`src/rtl/game_turn_ctrl_if.sv`:
```
// Shared constants and the move/judger/RAM-write bundle used by game_turn_ctrl.
// The controller connects through the master modport; its environment uses the slave modport.
package game_turn_pkg;
  localparam int unsigned POS_W  = 6;
  localparam int unsigned CNT_W  = 7;
  localparam int unsigned RES_W  = 2;
  localparam int unsigned CELL_W = 2;

  localparam logic SIDE_RED   = 1'b0;
  localparam logic SIDE_GREEN = 1'b1;

  localparam logic [RES_W-1:0] JUDGER_INVALID = 2'd0;
  localparam logic [RES_W-1:0] JUDGER_VALID   = 2'd1;
  localparam logic [RES_W-1:0] JUDGER_WIN     = 2'd2;

  localparam logic [CELL_W-1:0] CELL_EMPTY = 2'b00;
  localparam logic [CELL_W-1:0] CELL_RED   = 2'b10;
  localparam logic [CELL_W-1:0] CELL_GREEN = 2'b01;
endpackage

interface game_turn_ctrl_if;
  import game_turn_pkg::*;

  logic              move_req;
  logic [POS_W-1:0]  move_pos;
  logic              move_ready;
  logic              jdg_en;
  logic              jdg_color;
  logic [POS_W-1:0]  jdg_pos;
  logic              jdg_done;
  logic [RES_W-1:0]  jdg_result;
  logic              ram_wr_en;
  logic [POS_W-1:0]  ram_wr_addr;
  logic [CELL_W-1:0] ram_wr_data;

  modport master (
    input  move_req, move_pos, jdg_done, jdg_result,
    output move_ready, jdg_en, jdg_color, jdg_pos, ram_wr_en, ram_wr_addr, ram_wr_data
  );

  modport slave (
    output move_req, move_pos, jdg_done, jdg_result,
    input  move_ready, jdg_en, jdg_color, jdg_pos, ram_wr_en, ram_wr_addr, ram_wr_data
  );
endinterface

```
`src/rtl/game_turn_ctrl.sv`:
```
// Turn controller for the 8x8 board: clears the board, runs the judger handshake per move,
// commits legal moves to the board RAM, alternates sides and declares win or draw.
module game_turn_ctrl
  import game_turn_pkg::*;
(
  input  logic               clk,
  input  logic               rst_n,
  input  logic               i_new_game,
  game_turn_ctrl_if.master   bus,
  output logic               o_cur_side,
  output logic [CNT_W-1:0]   o_move_count,
  output logic               o_move_rejected,
  output logic               o_game_over,
  output logic               o_winner_valid,
  output logic               o_winner
);

  typedef enum logic [2:0] {
    S_CLEAR,
    S_WAIT_MOVE,
    S_JUDGE,
    S_COMMIT,
    S_RELEASE,
    S_OVER
  } state_e;

  state_e            r_state;
  logic [POS_W:0]    r_clear_addr;
  logic              r_new_game_pend;
  logic [RES_W-1:0]  r_result;
  logic              r_ended;
  logic              r_move_ready;
  logic              r_jdg_en;
  logic [POS_W-1:0]  r_jdg_pos;
  logic              r_ram_wr_en;
  logic [POS_W-1:0]  r_ram_wr_addr;
  logic [CELL_W-1:0] r_ram_wr_data;
  logic              r_cur_side;
  logic [CNT_W-1:0]  r_move_count;
  logic              r_move_rejected;
  logic              r_game_over;
  logic              r_winner_valid;
  logic              r_winner;

  logic              w_pend_any;
  logic              w_legal;
  logic              w_last_stone;
  logic [CELL_W-1:0] w_cell;

  assign w_pend_any   = r_new_game_pend | i_new_game;
  assign w_legal      = (bus.jdg_result == JUDGER_VALID) || (bus.jdg_result == JUDGER_WIN);
  assign w_last_stone = (r_move_count == CNT_W'(63));
  assign w_cell       = (r_cur_side == SIDE_RED) ? CELL_RED : CELL_GREEN;

  // Clear sweep uses the extra top bit of r_clear_addr as "address 63 already written".
  always_ff @(posedge clk or negedge rst_n) begin
    if (!rst_n) begin
      r_state         <= S_CLEAR;
      r_clear_addr    <= '0;
      r_new_game_pend <= 1'b0;
      r_result        <= JUDGER_INVALID;
      r_ended         <= 1'b0;
      r_move_ready    <= 1'b0;
      r_jdg_en        <= 1'b0;
      r_jdg_pos       <= '0;
      r_ram_wr_en     <= 1'b0;
      r_ram_wr_addr   <= '0;
      r_ram_wr_data   <= CELL_EMPTY;
      r_cur_side      <= SIDE_RED;
      r_move_count    <= '0;
      r_move_rejected <= 1'b0;
      r_game_over     <= 1'b0;
      r_winner_valid  <= 1'b0;
      r_winner        <= 1'b0;
    end else begin
      r_ram_wr_en     <= 1'b0;
      r_move_rejected <= 1'b0;
      case (r_state)
        S_CLEAR: begin
          r_move_count    <= '0;
          r_cur_side      <= SIDE_RED;
          r_winner_valid  <= 1'b0;
          r_winner        <= 1'b0;
          r_game_over     <= 1'b0;
          r_ended         <= 1'b0;
          r_new_game_pend <= 1'b0;
          if (i_new_game) begin
            r_clear_addr <= '0;
          end else if (r_clear_addr[POS_W]) begin
            r_state      <= S_WAIT_MOVE;
            r_move_ready <= 1'b1;
          end else begin
            r_ram_wr_en   <= 1'b1;
            r_ram_wr_addr <= r_clear_addr[POS_W-1:0];
            r_ram_wr_data <= CELL_EMPTY;
            r_clear_addr  <= r_clear_addr + (POS_W+1)'(1);
          end
        end

        // A restart beats a simultaneous move request.
        S_WAIT_MOVE: begin
          if (i_new_game) begin
            r_state      <= S_CLEAR;
            r_clear_addr <= '0;
            r_move_ready <= 1'b0;
          end else if (bus.move_req) begin
            r_jdg_pos    <= bus.move_pos;
            r_jdg_en     <= 1'b1;
            r_move_ready <= 1'b0;
            r_state      <= S_JUDGE;
          end
        end

        S_JUDGE: begin
          if (i_new_game) r_new_game_pend <= 1'b1;
          if (bus.jdg_done) begin
            r_result <= bus.jdg_result;
            r_jdg_en <= 1'b0;
            if (w_legal) begin
              r_state       <= S_COMMIT;
              r_ram_wr_en   <= 1'b1;
              r_ram_wr_addr <= r_jdg_pos;
              r_ram_wr_data <= w_cell;
            end else begin
              r_move_rejected <= 1'b1;
              r_state         <= S_RELEASE;
            end
          end
        end

        S_COMMIT: begin
          if (i_new_game) r_new_game_pend <= 1'b1;
          r_move_count <= r_move_count + CNT_W'(1);
          if (r_result == JUDGER_WIN) begin
            r_winner       <= r_cur_side;
            r_winner_valid <= 1'b1;
            r_ended        <= 1'b1;
          end else if (w_last_stone) begin
            r_ended <= 1'b1;
          end else begin
            r_cur_side <= ~r_cur_side;
          end
          r_state <= S_RELEASE;
        end

        // Judger must drop done before anything else happens.
        S_RELEASE: begin
          if (i_new_game) r_new_game_pend <= 1'b1;
          if (!bus.jdg_done) begin
            if (w_pend_any) begin
              r_state         <= S_CLEAR;
              r_clear_addr    <= '0;
              r_new_game_pend <= 1'b0;
            end else if (r_ended) begin
              r_state     <= S_OVER;
              r_game_over <= 1'b1;
            end else begin
              r_state      <= S_WAIT_MOVE;
              r_move_ready <= 1'b1;
            end
          end
        end

        S_OVER: begin
          if (i_new_game) begin
            r_state        <= S_CLEAR;
            r_clear_addr   <= '0;
            r_game_over    <= 1'b0;
            r_winner_valid <= 1'b0;
          end
        end

        default: begin
          r_state      <= S_CLEAR;
          r_clear_addr <= '0;
        end
      endcase
    end
  end

  assign bus.move_ready  = r_move_ready;
  assign bus.jdg_en      = r_jdg_en;
  assign bus.jdg_color   = r_cur_side;
  assign bus.jdg_pos     = r_jdg_pos;
  assign bus.ram_wr_en   = r_ram_wr_en;
  assign bus.ram_wr_addr = r_ram_wr_addr;
  assign bus.ram_wr_data = r_ram_wr_data;

  assign o_cur_side      = r_cur_side;
  assign o_move_count    = r_move_count;
  assign o_move_rejected = r_move_rejected;
  assign o_game_over     = r_game_over;
  assign o_winner_valid  = r_winner_valid;
  assign o_winner        = r_winner;

endmodule

```
`src/flat_wrapper.sv`:
```
// flat-port wrapper written by rule: the top's interface ports become plain ports
module game_turn_ctrl_flat import game_turn_pkg::*;
  (clk, rst_n, i_new_game, o_cur_side, o_move_count, o_move_rejected, o_game_over, o_winner_valid, o_winner, bus_move_req, bus_move_pos, bus_jdg_done, bus_jdg_result, bus_move_ready, bus_jdg_en, bus_jdg_color, bus_jdg_pos, bus_ram_wr_en, bus_ram_wr_addr, bus_ram_wr_data);
  game_turn_ctrl_if bus_i ();
  input  logic clk;
  input  logic rst_n;
  input  logic i_new_game;
  output logic o_cur_side;
  output logic [CNT_W-1:0] o_move_count;
  output logic o_move_rejected;
  output logic o_game_over;
  output logic o_winner_valid;
  output logic o_winner;
  input wire logic [$bits(bus_i.move_req)-1:0] bus_move_req;
  input wire logic [$bits(bus_i.move_pos)-1:0] bus_move_pos;
  input wire logic [$bits(bus_i.jdg_done)-1:0] bus_jdg_done;
  input wire logic [$bits(bus_i.jdg_result)-1:0] bus_jdg_result;
  output wire logic [$bits(bus_i.move_ready)-1:0] bus_move_ready;
  output wire logic [$bits(bus_i.jdg_en)-1:0] bus_jdg_en;
  output wire logic [$bits(bus_i.jdg_color)-1:0] bus_jdg_color;
  output wire logic [$bits(bus_i.jdg_pos)-1:0] bus_jdg_pos;
  output wire logic [$bits(bus_i.ram_wr_en)-1:0] bus_ram_wr_en;
  output wire logic [$bits(bus_i.ram_wr_addr)-1:0] bus_ram_wr_addr;
  output wire logic [$bits(bus_i.ram_wr_data)-1:0] bus_ram_wr_data;
  assign bus_i.move_req = bus_move_req;
  assign bus_i.move_pos = bus_move_pos;
  assign bus_i.jdg_done = bus_jdg_done;
  assign bus_i.jdg_result = bus_jdg_result;
  assign bus_move_ready = bus_i.move_ready;
  assign bus_jdg_en = bus_i.jdg_en;
  assign bus_jdg_color = bus_i.jdg_color;
  assign bus_jdg_pos = bus_i.jdg_pos;
  assign bus_ram_wr_en = bus_i.ram_wr_en;
  assign bus_ram_wr_addr = bus_i.ram_wr_addr;
  assign bus_ram_wr_data = bus_i.ram_wr_data;
  game_turn_ctrl u_core (.clk(clk), .rst_n(rst_n), .i_new_game(i_new_game), .bus(bus_i), .o_cur_side(o_cur_side), .o_move_count(o_move_count), .o_move_rejected(o_move_rejected), .o_game_over(o_game_over), .o_winner_valid(o_winner_valid), .o_winner(o_winner));
endmodule
```
`config.mk`:
```
export PLATFORM = asap7
export DESIGN_NAME = game_turn_ctrl_flat
export DESIGN_NICKNAME = d
export VERILOG_FILES = /design/src/rtl/game_turn_ctrl_if.sv /design/src/rtl/game_turn_ctrl.sv /design/src/flat_wrapper.sv
export SDC_FILE = /design/constraint.sdc
export NUM_CORES = 1
export LEC_CHECK = 0
export BUFFER_PORTS_ARGS = -buffer_cell BUFx4_ASAP7_75t_R
export CORE_UTILIZATION = 50
export CORNER = TC
export CTS_CLUSTER_DIAMETER = 25
export DETAILED_ROUTE_END_ITERATION = 8
export GPL_ROUTABILITY_DRIVEN = 0
export GPL_TIMING_DRIVEN = 0
export PLACE_DENSITY = 0.83
export SLEW_MARGIN = 30
export SYNTH_ARGS = -nofsm -noshare
export SYNTH_HDL_FRONTEND = slang
export SYNTH_SLANG_ARGS = --single-unit
```
`constraint.sdc`:
```
# times in ps, capacitances in fF
create_clock -name clk -period 440 [get_ports clk]
set_input_delay 22 -clock clk [delete_from_list [all_inputs] [get_ports clk]]
set_output_delay 22 -clock clk [all_outputs]
set_load 3 [all_outputs]
```
==> reports/summary.txt, run 1 <==
status -> finished, final reports clean
CTS tree -> built
Hold Crit Class -> in2reg
M3 wire len -> 357 µm
FFs w/ async S/R, synth -> 100%
TritonCTS Buffers -> 5
top cells by area in the synthesized netlist -> DFFASRHQNx1, AO21x1, NAND2x1
ys flop type -> DFFASRHQNx1
Vias/cell -> 6.33
FP Rows -> 31
CP Max Fanout -> 10
P_sw -> 241 µW
Pleak -> 0.0369 µW
1st-iter DRT viols -> 76
first-pass GRT wire length -> 1160 µm
pwr/cell area -> 11900 nW/µm²
reg2reg path depth -> 5
final worst-path cycle share -> 63.3%
CTS clk-pin slew, worst paths -> 44 ps
fin. max-slew vios -> 0
largest net degree at the start of global routing -> 44
clk sinks -> 43
M4 WL -> 68 µm
Clock Skew -> 8.18 ps
vias -> 2771
P_int -> 312 µW
Final nets -> 388
Reg2Reg Setup Slack -> 162 ps
post-synth top area cell -> DFFASRHQNx1
sequential element share of the synthesized area -> 44.7%
Final Hold Fails -> 0
hold path startpoint -> bus_jdg_result[1]
DRC viols -> 0
Cell variety after synth -> 37
Slew headroom -> 41.4%
full die area -> 111 µm²
Worst Hold Path EP -> u_core.r_result[1]
clock power share -> 10.5%
post-cts gate resize count -> 0
Ys Warns -> 1
n_diodes -> 0
Max VDD drop -> 3.74 mV
Reg-to-Reg End -> u_core.o_move_count[6]
clk buf depth -> 2
IO Count -> 43
WHS Path Cells -> 3
H-Tree Depth -> 2
Flop pwr share -> 30.5%
vias in the first global route -> 2563
setup bufs post-CTS -> 0
Die H -> 10.5 µm
cell count after synthesis -> 266
Comb power frac -> 59.0%
CP required -> 479 ps
final setup margin -> 162 ps
total global-route track usage -> 7.92%
total core area -> 71.0 µm²
RR Startpoint -> u_core.r_state[0]
initial core utilization -> 51.4%
Die Width -> 10.5 µm
final setup fails -> 0
share of post-route cells with drive strength above 1 -> 36.4%
hpwl dp -> 516 µm
FF+latch count, synth -> 43
syn_area_per_cell -> 0.137 µm²
Synth top area share -> 44.7%
slew at the pin with the worst max-slew slack -> 187 ps
highest clock rate -> 3.59 GHz
M2 wire length -> 244 µm
post-route setup TNS -> 0 ps
type of the worst setup path -> reg2reg
cell area after synthesis -> 36.5 µm²
MaxCap Viol Count -> 0
unrepaired setup endpoints after global routing -> false
root buffer cell -> BUFx2
arrival time worst endpoint -> 317 ps
drt total wl -> 694 µm
switching share of power -> 43.6%
shortest period the worst path allows -> 278 ps
Clock Latency Late Sink -> 60 ps
CTS hold repair buffers -> 13
input/output buffers -> 42
DR WL/cell -> 1.58 µm
pre-CTS setup slack -> 165 ps
post-route ant nets -> 0
Overflow after GRT -> 0
crit end category -> flip-flop
crit path launch type -> flip-flop
drt first pass iters -> 3
top post-synthesis cells by count -> DFFASRHQNx1, INVx1, AO21x1
Area Overhead vs Synth -> 27.7%
-- cell usage in the layout (no fill, tap or decap), types with 2 or more instances in the layout --
cell and n:
DFFASRHQNx1 43, INVx3 2, OR4x1 4, OR2x2 2
OA211x2 11, AO21x1 25, AO21x2 8, AND4x1 5
TIEHIx1 43, BUFx6f 3, AND3x1 12, OR3x1 6
BUFx2 29, BUFx4 42, NOR3x1 4, AND2x2 7
BUFx3 6, OA21x2 18, INVx1 43, OR5x1 4
NOR2x1 10, NAND2x1 22, OAI21x1 6, AOI21x1 5
-- cell type report --
type / instances / area (µm²)
fillers: 367 / 24.4
multi-input cells: 160 / 16.3
flip-flops and latches: 43 / 16.3
repair buffers: 60 / 5.60
inverters: 46 / 2.16
tie cells: 43 / 1.88
well taps: 62 / 1.81
plain buffers: 16 / 1.66
clock inverters: 3 / 0.481
clock buffers: 5 / 0.365
-- metal layers --
metal / up-vias / GRT usage, % / part of all wire (%)
M7: - / 0 / 0
M2: 1492 / 17.0 / 35
M4: 33 / 2.67 / 9.8
M5: 0 / 2.43 / 3.5
M3: 178 / 16.5 / 51
M6: 0 / 0 / 0
M1: 1068 / - / -
-- registers in the layout, summed over array words and instances, names as in the netlist --
register	count
u_core.r_result	2
u_core.bus.ram_wr_en	1
u_core.bus.jdg_color	1
u_core.o_winner	1
u_core.o_game_over	1
u_core.o_move_rejected	1
u_core.r_state	3
u_core.bus.ram_wr_addr	6
u_core.bus.jdg_pos	6
u_core.bus.ram_wr_data	2
u_core.o_winner_valid	1
u_core.r_new_game_pend	1
u_core.o_move_count	7
u_core.bus.move_ready	1
u_core.r_ended	1
u_core.r_clear_addr	7
u_core.bus.jdg_en	1
-- how the worst max path moves through the flow --
stage | from | to | slack [ps] | cells past startpoint
2_1_floorplan | u_core.r_state[0] | u_core.o_move_count[6] | 183 | 5
5_1_grt | u_core.r_state[0] | u_core.o_move_count[6] | 153 | 5
3_5_place_dp | u_core.r_state[0] | u_core.o_move_count[6] | 165 | 5
3_3_place_gp | u_core.r_state[0] | u_core.o_move_count[6] | 166 | 5
4_1_cts | u_core.r_state[0] | u_core.o_move_count[6] | 163 | 5
6_report | u_core.r_state[0] | u_core.o_move_count[6] | 162 | 5
-- worst max-delay path: stages, from the launching register on --
cell and delay, ps:
DFFASRHQNx1 78, BUFx3 37, BUFx2 37, OR3x1 50
OR4x1 47, OAI21x1 10
-- per-stage QoR --
stage               power [µW]  cells  area [µm²]  util (%)  hold slack [ps]
floorplan                  425    308        38.3         -            0.837
global placement           491    412        44.4      62.6             46.3
detailed placement         495    412        44.4      62.6             47.1
CTS                        553    433        46.2      65.1            0.327
global route               572    438        46.6      65.6             1.13
finish                     553    438        46.6      65.6             2.99
-- power groups by stage --
stage               registers, µW  clock network [µW]  logic [µW]
finish                        169                57.8         326
global route                  171                61.9         340
CTS                           169                59.0         325
detailed placement            173                   0         322
global placement              172                   0         319
floorplan                     169                   0         256
-- logic make-up after synthesis --
| group | Yosys count | synth area share [%] |
|---|---|---|
| simple gates | 80 | 21.5 |
| flops | 43 | 44.7 |
| buf+inv | 62 | 10.5 |
| compound gates | 79 | 22.7 |
| other cells | 1 | 0.120 |
| xor+xnor | 1 | 0.440 |
Power figures use the tool's default switching activity.
==> inputs of run 2 (changes only) <==
clock period = 270 ps   (was 440 ps; I/O delays follow)
==> run 2 against run 1 <==
Against the previous run: the flow now finishes with violations (setup timing); register-to-register slack worse by 160 ps; via count is 2.1% higher; sequential cell count unchanged; global-route usage up 0.096 points; critical endpoint is now u_core.r_state[0]; highest routed layer unchanged; sequential power grew 63%; largest power group unchanged; core utilization up 1.4 points; count of clock-buffer cells in the layout unchanged; fmax rose by 2.6%.
==> reports/summary.txt, run 2 (synthesis gave the netlist of run 1 again) <==
crit path buf inv count -> 2 (unchanged)
cell family with most CP delay -> flip-flops
MaxCap Viol Count -> 0 (unchanged)
vias in the first global route -> 2610 (+1.8%)
post-route ant nets -> 0 (unchanged)
arrival time worst endpoint -> 316 ps (about the same)
most frequent cells in the layout -> DFFASRHQNx1, TIEHIx1, INVx1, BUFx4, BUFx2
Final nets -> 397 (+2.3%)
1st-iter DRT viols -> 91 (+20%)
CTS clk-pin slew, worst paths -> 41 ps (-4 ps)
input/output buffers -> 42 (unchanged)
drt total wl -> 713 µm (+2.7%)
largest net degree at the start of global routing -> 44 (unchanged)
Max stage delay cell, worst path -> DFFASRHQNx1
Hold WS -> 5.11 ps (+2.12 ps)
final setup margin -> -1.40 ps (-163 ps)
CP required -> 315 ps (-164 ps)
Slew headroom -> 41.8% (+0.39 points)
share of post-route cells with drive strength above 1 -> 39.0% (+2.5 points)
clk sinks -> 43 (unchanged)
FP Rows -> 31 (unchanged)
total global-route track usage -> 8.02% (+0.096 points)
pwr/cell area -> 19600 nW/µm² (+65%)
Die Width -> 10.5 µm (unchanged)
drt first pass iters -> 3 (unchanged)
failing checks -> setup timing
CTS tree -> built
M4 WL -> 82 µm (+21%)
Critical Path Sink -> u_core.r_state[0]
critical path depth -> 6 (+1)
final setup fails -> 1 (+1)
crit end category -> flip-flop
slew at the pin with the worst max-slew slack -> 186 ps (-1.24 ps)
unrepaired setup endpoints after global routing -> true
hpwl dp -> 516 µm (unchanged)
Vias/cell -> 6.33 (about the same)
crit path launch -> u_core.r_state[0]
crit path launch type -> flip-flop
Area Overhead vs Synth -> 30.4%
Max VDD drop -> 5.67 mV (+52%)
root buffer cell -> BUFx2
type of the worst setup path -> reg2reg
initial core utilization -> 51.4% (unchanged)
Pleak -> 0.0386 µW (+4.6%)
fin. max-slew vios -> 0 (unchanged)
cell repeated most along the worst path -> BUFx6f
DR WL/cell -> 1.60 µm (+0.67%)
Reg2Reg Setup Slack -> -1 ps (-163 ps)
crit-path max cell delay -> 84 ps (+6 ps)
H-Tree Depth -> 2 (unchanged)
Die H -> 10.5 µm (unchanged)
first-pass GRT wire length -> 1170 µm (+1.3%)
total core area -> 71.0 µm² (unchanged)
vias -> 2828 (+2.1%)
RR Startpoint -> u_core.r_state[0]
Hold Crit Class -> in2reg
Finished Layout Cells -> 447 (+2.1%)
IO Count -> 43 (unchanged)
M2 wire length -> 247 µm (+1.2%)
TritonCTS Buffers -> 5 (unchanged)
reg2reg path depth -> 6 (+1)
final worst-path cycle share -> 101% (+37 points)
Final Util -> 67.0% (+1.4 points)
Clock Latency Late Sink -> 59 ps (about the same)
clk buf depth -> 2 (unchanged)
status -> finished, violations left
Final Hold Fails -> 0 (unchanged)
Overflow after GRT -> 0 (unchanged)
DRC viols -> 0 (unchanged)
M3 wire len -> 358 µm (+0.28%)
highest clock rate -> 3.68 GHz (+2.6%)
CP Max Fanout -> 8 (-2)
# placed instances -> 412 (unchanged)
shortest period the worst path allows -> 271 ps (-7.08 ps)
worst path cell trace -> BUFx6f > BUFx6f > OR4x1 > OA211x2 > NAND2x1 > OA21x2
Reg-to-Reg End -> u_core.r_state[0]
full die area -> 111 µm² (unchanged)
n_diodes -> 0 (unchanged)
Clock Skew -> 7.57 ps (-0.613 ps)
-- run 2: changes by cell type in the layout (fill, tap and decap cells not counted), sizes merged --
cell  previous run  this run
BUF             81        90
-- run 2: worst reg2reg max path, stage delays in order, from the launching register on --
cell,delay (ps)
DFFASRHQNx1,84
BUFx6f,33
BUFx6f,21
OR4x1,31
OA211x2,41
NAND2x1,23
OA21x2,28
-- run 2: how the worst min path moves through the flow --
stage | start | slack, ps | cells past startpoint | endpoint
finish | bus_jdg_done | 5 | 4 | u_core.r_state[1]
global route | bus_jdg_done | 2 | 4 | u_core.r_state[1]
CTS | bus_jdg_done | 3 | 4 | u_core.r_state[1]
detailed placement | rst_n | 39 | 1 | u_core.o_move_count[0]
global placement | rst_n | 38 | 1 | u_core.o_move_count[0]
floorplan | rst_n | -8 | 0 | u_core.bus.jdg_color
-- run 2: repair_timing --
action | CTS | global route
cloned | 0 | 2
setup buffers | 0 | 6
hold buffers | 19 | 0
setup endpoints to repair | 8 | 23
gates resized for setup | 3 | 8
pin swaps | 0 | 11
endpoints found under the hold margin | 52 | 0
-- run 2: metal layers --
layer | share of wire, % | global-route usage, %
M2 | 35 | 17.3
M4 | 12 | 2.67
M6 | 0 | 0
M3 | 50 | 16.6
M7 | 0 | 0
M5 | 3.5 | 2.43
-- run 2: through the flow --
step,worst slack [ps],total power (µW),area [µm²],setup TNS [ps]
after floorplan,13.1,693,38.3,0
after global placement,-3.96,801,44.4,-3.96
after detailed placement,-5.43,806,44.4,-5.43
after CTS,-0.796,905,46.7,-1.25
after global routing,-7.34,964,47.6,-32.1
final,-1.40,932,47.6,-1.40
-- run 2: area by class of cell --
class | count | area [µm²]
plain buffers | 16 | 1.74
clock buffers | 5 | 0.365
clock inverters | 3 | 0.481
fillers | 363 | 23.4
inverters | 46 | 2.17
multi-input cells | 160 | 16.4
flip-flops and latches | 43 | 16.3
well taps | 62 | 1.81
tie cells | 43 | 1.88
repair buffers | 69 | 6.47
-- run 2: report_power, final --
| group | internal [µW] | switching [µW] | total (µW) | leakage (µW) |
|---|---|---|---|---|
| logic | 278 | 285 | 563 | 0.0312 |
| clock network | 25.3 | 68.8 | 94.0 | 0.000662 |
| registers | 229 | 46.7 | 275 | 0.00678 |
==> inputs of run 3 (changes only) <==
CTS_BUF_LIST = BUFx8_ASAP7_75t_R   (was not set)
clock period = 290 ps   (was 270 ps; I/O delays follow)
==> run 3 against run 2 <==
Against the previous run: the flow finishes with violations (hold timing); global-route usage down 0.14 points; design area down 2.4%; critical path depth unchanged; via count down 3.8%; die area unchanged; critical path type unchanged.
==> reports/summary.txt, run 3 (synthesis gave the netlist of run 1 again) <==
post-cts gate resize count -> 0 (-3)
vias -> 2721 (-3.8%)
drt total wl -> 687 µm (-3.6%)
status -> finished, violations left
MaxCap Viol Count -> 0 (unchanged)
initial core utilization -> 51.4% (unchanged)
first-pass GRT wire length -> 1150 µm (-2.0%)
worst path cell trace -> BUFx3 > BUFx2 > AO21x1 > NAND3x1 > OA211x2 > OA21x2
Hold WS -> -1.67 ps (-6.77 ps)
DR WL/cell -> 1.60 µm (+0.40%)
CTS clk-pin slew, worst paths -> 20 ps (-20 ps)
Slew headroom -> 66.1% (+24 points)
Area Overhead vs Synth -> 27.3%
pwr/cell area -> 19000 nW/µm² (-3.1%)
drt first pass iters -> 3 (unchanged)
Clock Latency Late Sink -> 50 ps (-9 ps)
1st-iter DRT viols -> 46 (-49%)
multi-input logic area -> 16.3 µm² (-0.27%)
arrival time worst endpoint -> 306 ps (-11 ps)
Max VDD drop -> 6.28 mV (+11%)
Critical Path Sink -> u_core.bus.move_ready
clk sinks -> 43 (unchanged)
Final nets -> 379 (-4.5%)
Overflow after GRT -> 0 (unchanged)
crit path buf inv count -> 2 (unchanged)
share of post-route cells with drive strength above 1 -> 34.9% (-4.1 points)
clk buf depth -> 2 (unchanged)
routing usage on M3 -> 16.3% (-0.28 points)
crit path launch -> u_core.r_state[0]
hpwl dp -> 516 µm (unchanged)
crit end category -> flip-flop
M3 wire len -> 347 µm (-3.1%)
M2 Use GR -> 17.0% (-0.30 points)
unrepaired setup endpoints after global routing -> false
crit path launch type -> flip-flop
dpl cell area -> 44.4 µm² (unchanged)
CP Max Fanout -> 10 (+2)
Max stage delay cell, worst path -> DFFASRHQNx1
Reg2Reg Setup Slack -> 18 ps (+19 ps)
FP Rows -> 31 (unchanged)
root buffer cell -> BUFx8
Die H -> 10.5 µm (unchanged)
critical path depth -> 6 (unchanged)
M2 wire length -> 252 µm (+2.0%)
highest clock rate -> 3.67 GHz (-0.39%)
M4 WL -> 66 µm (-20%)
input/output buffers -> 42 (unchanged)
CP required -> 323 ps (+8 ps)
TritonCTS Buffers -> 5 (unchanged)
final setup fails -> 0 (-1)
vias in the first global route -> 2521 (-3.4%)
full die area -> 111 µm² (unchanged)
total global-route track usage -> 7.88% (-0.14 points)
Clock Skew -> 3.78 ps (-3.79 ps)
H-Tree Depth -> 2 (unchanged)
# fillers -> 368 (+1.4%)
grt M4 use -> 2.74% (+0.073 points)
Final Util -> 65.4% (-1.6 points)
reg2reg path depth -> 6 (unchanged)
RR Startpoint -> u_core.r_state[0]
crit-path max cell delay -> 71 ps (-13 ps)
cell family with most CP delay -> compound AO/OA/AOI/OAI gates
final worst-path cycle share -> 94.0% (-6.6 points)
Die Width -> 10.5 µm (unchanged)
Hold Crit Class -> in2async
CTS tree -> built
Vias/cell -> 6.34 (+0.25%)
IO Count -> 43 (unchanged)
failing checks -> hold timing
DRC viols -> 0 (unchanged)
Pleak -> 0.0371 µW (-3.8%)
setup bufs post-CTS -> 0 (unchanged)
post-route setup TNS -> 0 ps (+1.40 ps)
shortest period the worst path allows -> 272 ps (+1.07 ps)
fin area -> 46.4 µm² (-2.4%)
type of the worst setup path -> reg2reg
Register Area -> 16.3 µm² (unchanged)
n_diodes -> 0 (unchanged)
largest net degree at the start of global routing -> 44 (unchanged)
slew at the pin with the worst max-slew slack -> 109 ps (-77.6 ps)
Final Hold Fails -> 12 (+12)
Reg-to-Reg End -> u_core.bus.move_ready
post-route ant nets -> 0 (unchanged)
fin. max-slew vios -> 0 (unchanged)
total core area -> 71.0 µm² (unchanged)
most frequent cells in the layout -> INVx1, DFFASRHQNx1, TIEHIx1
busiest metal layer after global routing -> M2
[run 3: worst min-delay path by stage]
stage           from                         to  slack (ps)  depth (start not counted)
6_report       rst_n  u_core.bus.ram_wr_addr[2]          -2                          2
5_1_grt        rst_n     u_core.o_move_count[2]           1                          2
4_1_cts        rst_n     u_core.o_move_count[0]        0.04                          2
3_5_place_dp   rst_n     u_core.o_move_count[0]          40                          1
3_3_place_gp   rst_n     u_core.o_move_count[0]          39                          1
2_1_floorplan  rst_n       u_core.bus.jdg_color          -7                          0
[run 3: timing repair]
item                                    in CTS  in global routing
hold endpoints to repair                    51                  0
hold buffers                                 9                  0
endpoints found under the setup margin       0                  0
[run 3: layout make-up]
cell class                 instances  area share, %
buffer                            16           3.58
clock buffer                       5           1.88
clock inverter                     3           1.04
inverter                          46           4.65
multi-input combinational        160           35.1
sequential                        43           35.1
tap                               62           3.89
tie                               43           4.05
timing repair buffer              51           10.6
[run 3: layer usage]
layer,up-vias,share of wire (%)
M3,171,51
M5,0,3.1
M6,0,0
M2,1472,37
M4,28,9.6
M1,1050,-
M7,-,0
[run 3: through the flow]
step                      std cells  power, µW  setup WS, ps
after floorplan                 308        645          33.1
after global placement          412        746          16.0
after detailed placement        412        751          14.6
after CTS                       429        884          19.7
after global routing            429        911          10.7
final                           429        881          17.5
[run 3: power by group]
group / total, µW / leakage, µW / internal (µW) / switching, µW
combinational: 493 / 0.0289 / 235 / 258
sequential: 258 / 0.00678 / 215 / 43.1
clock: 131 / 0.00151 / 64.5 / 66.4
total: 881 / 0.0371 / 514 / 367
[run 3: worst register-to-register path, stage by stage (launching register included)]
cell	delay [ps]
DFFASRHQNx1	71
BUFx3	37
BUFx2	39
AO21x1	30
NAND3x1	27
OA211x2	33
OA21x2	21
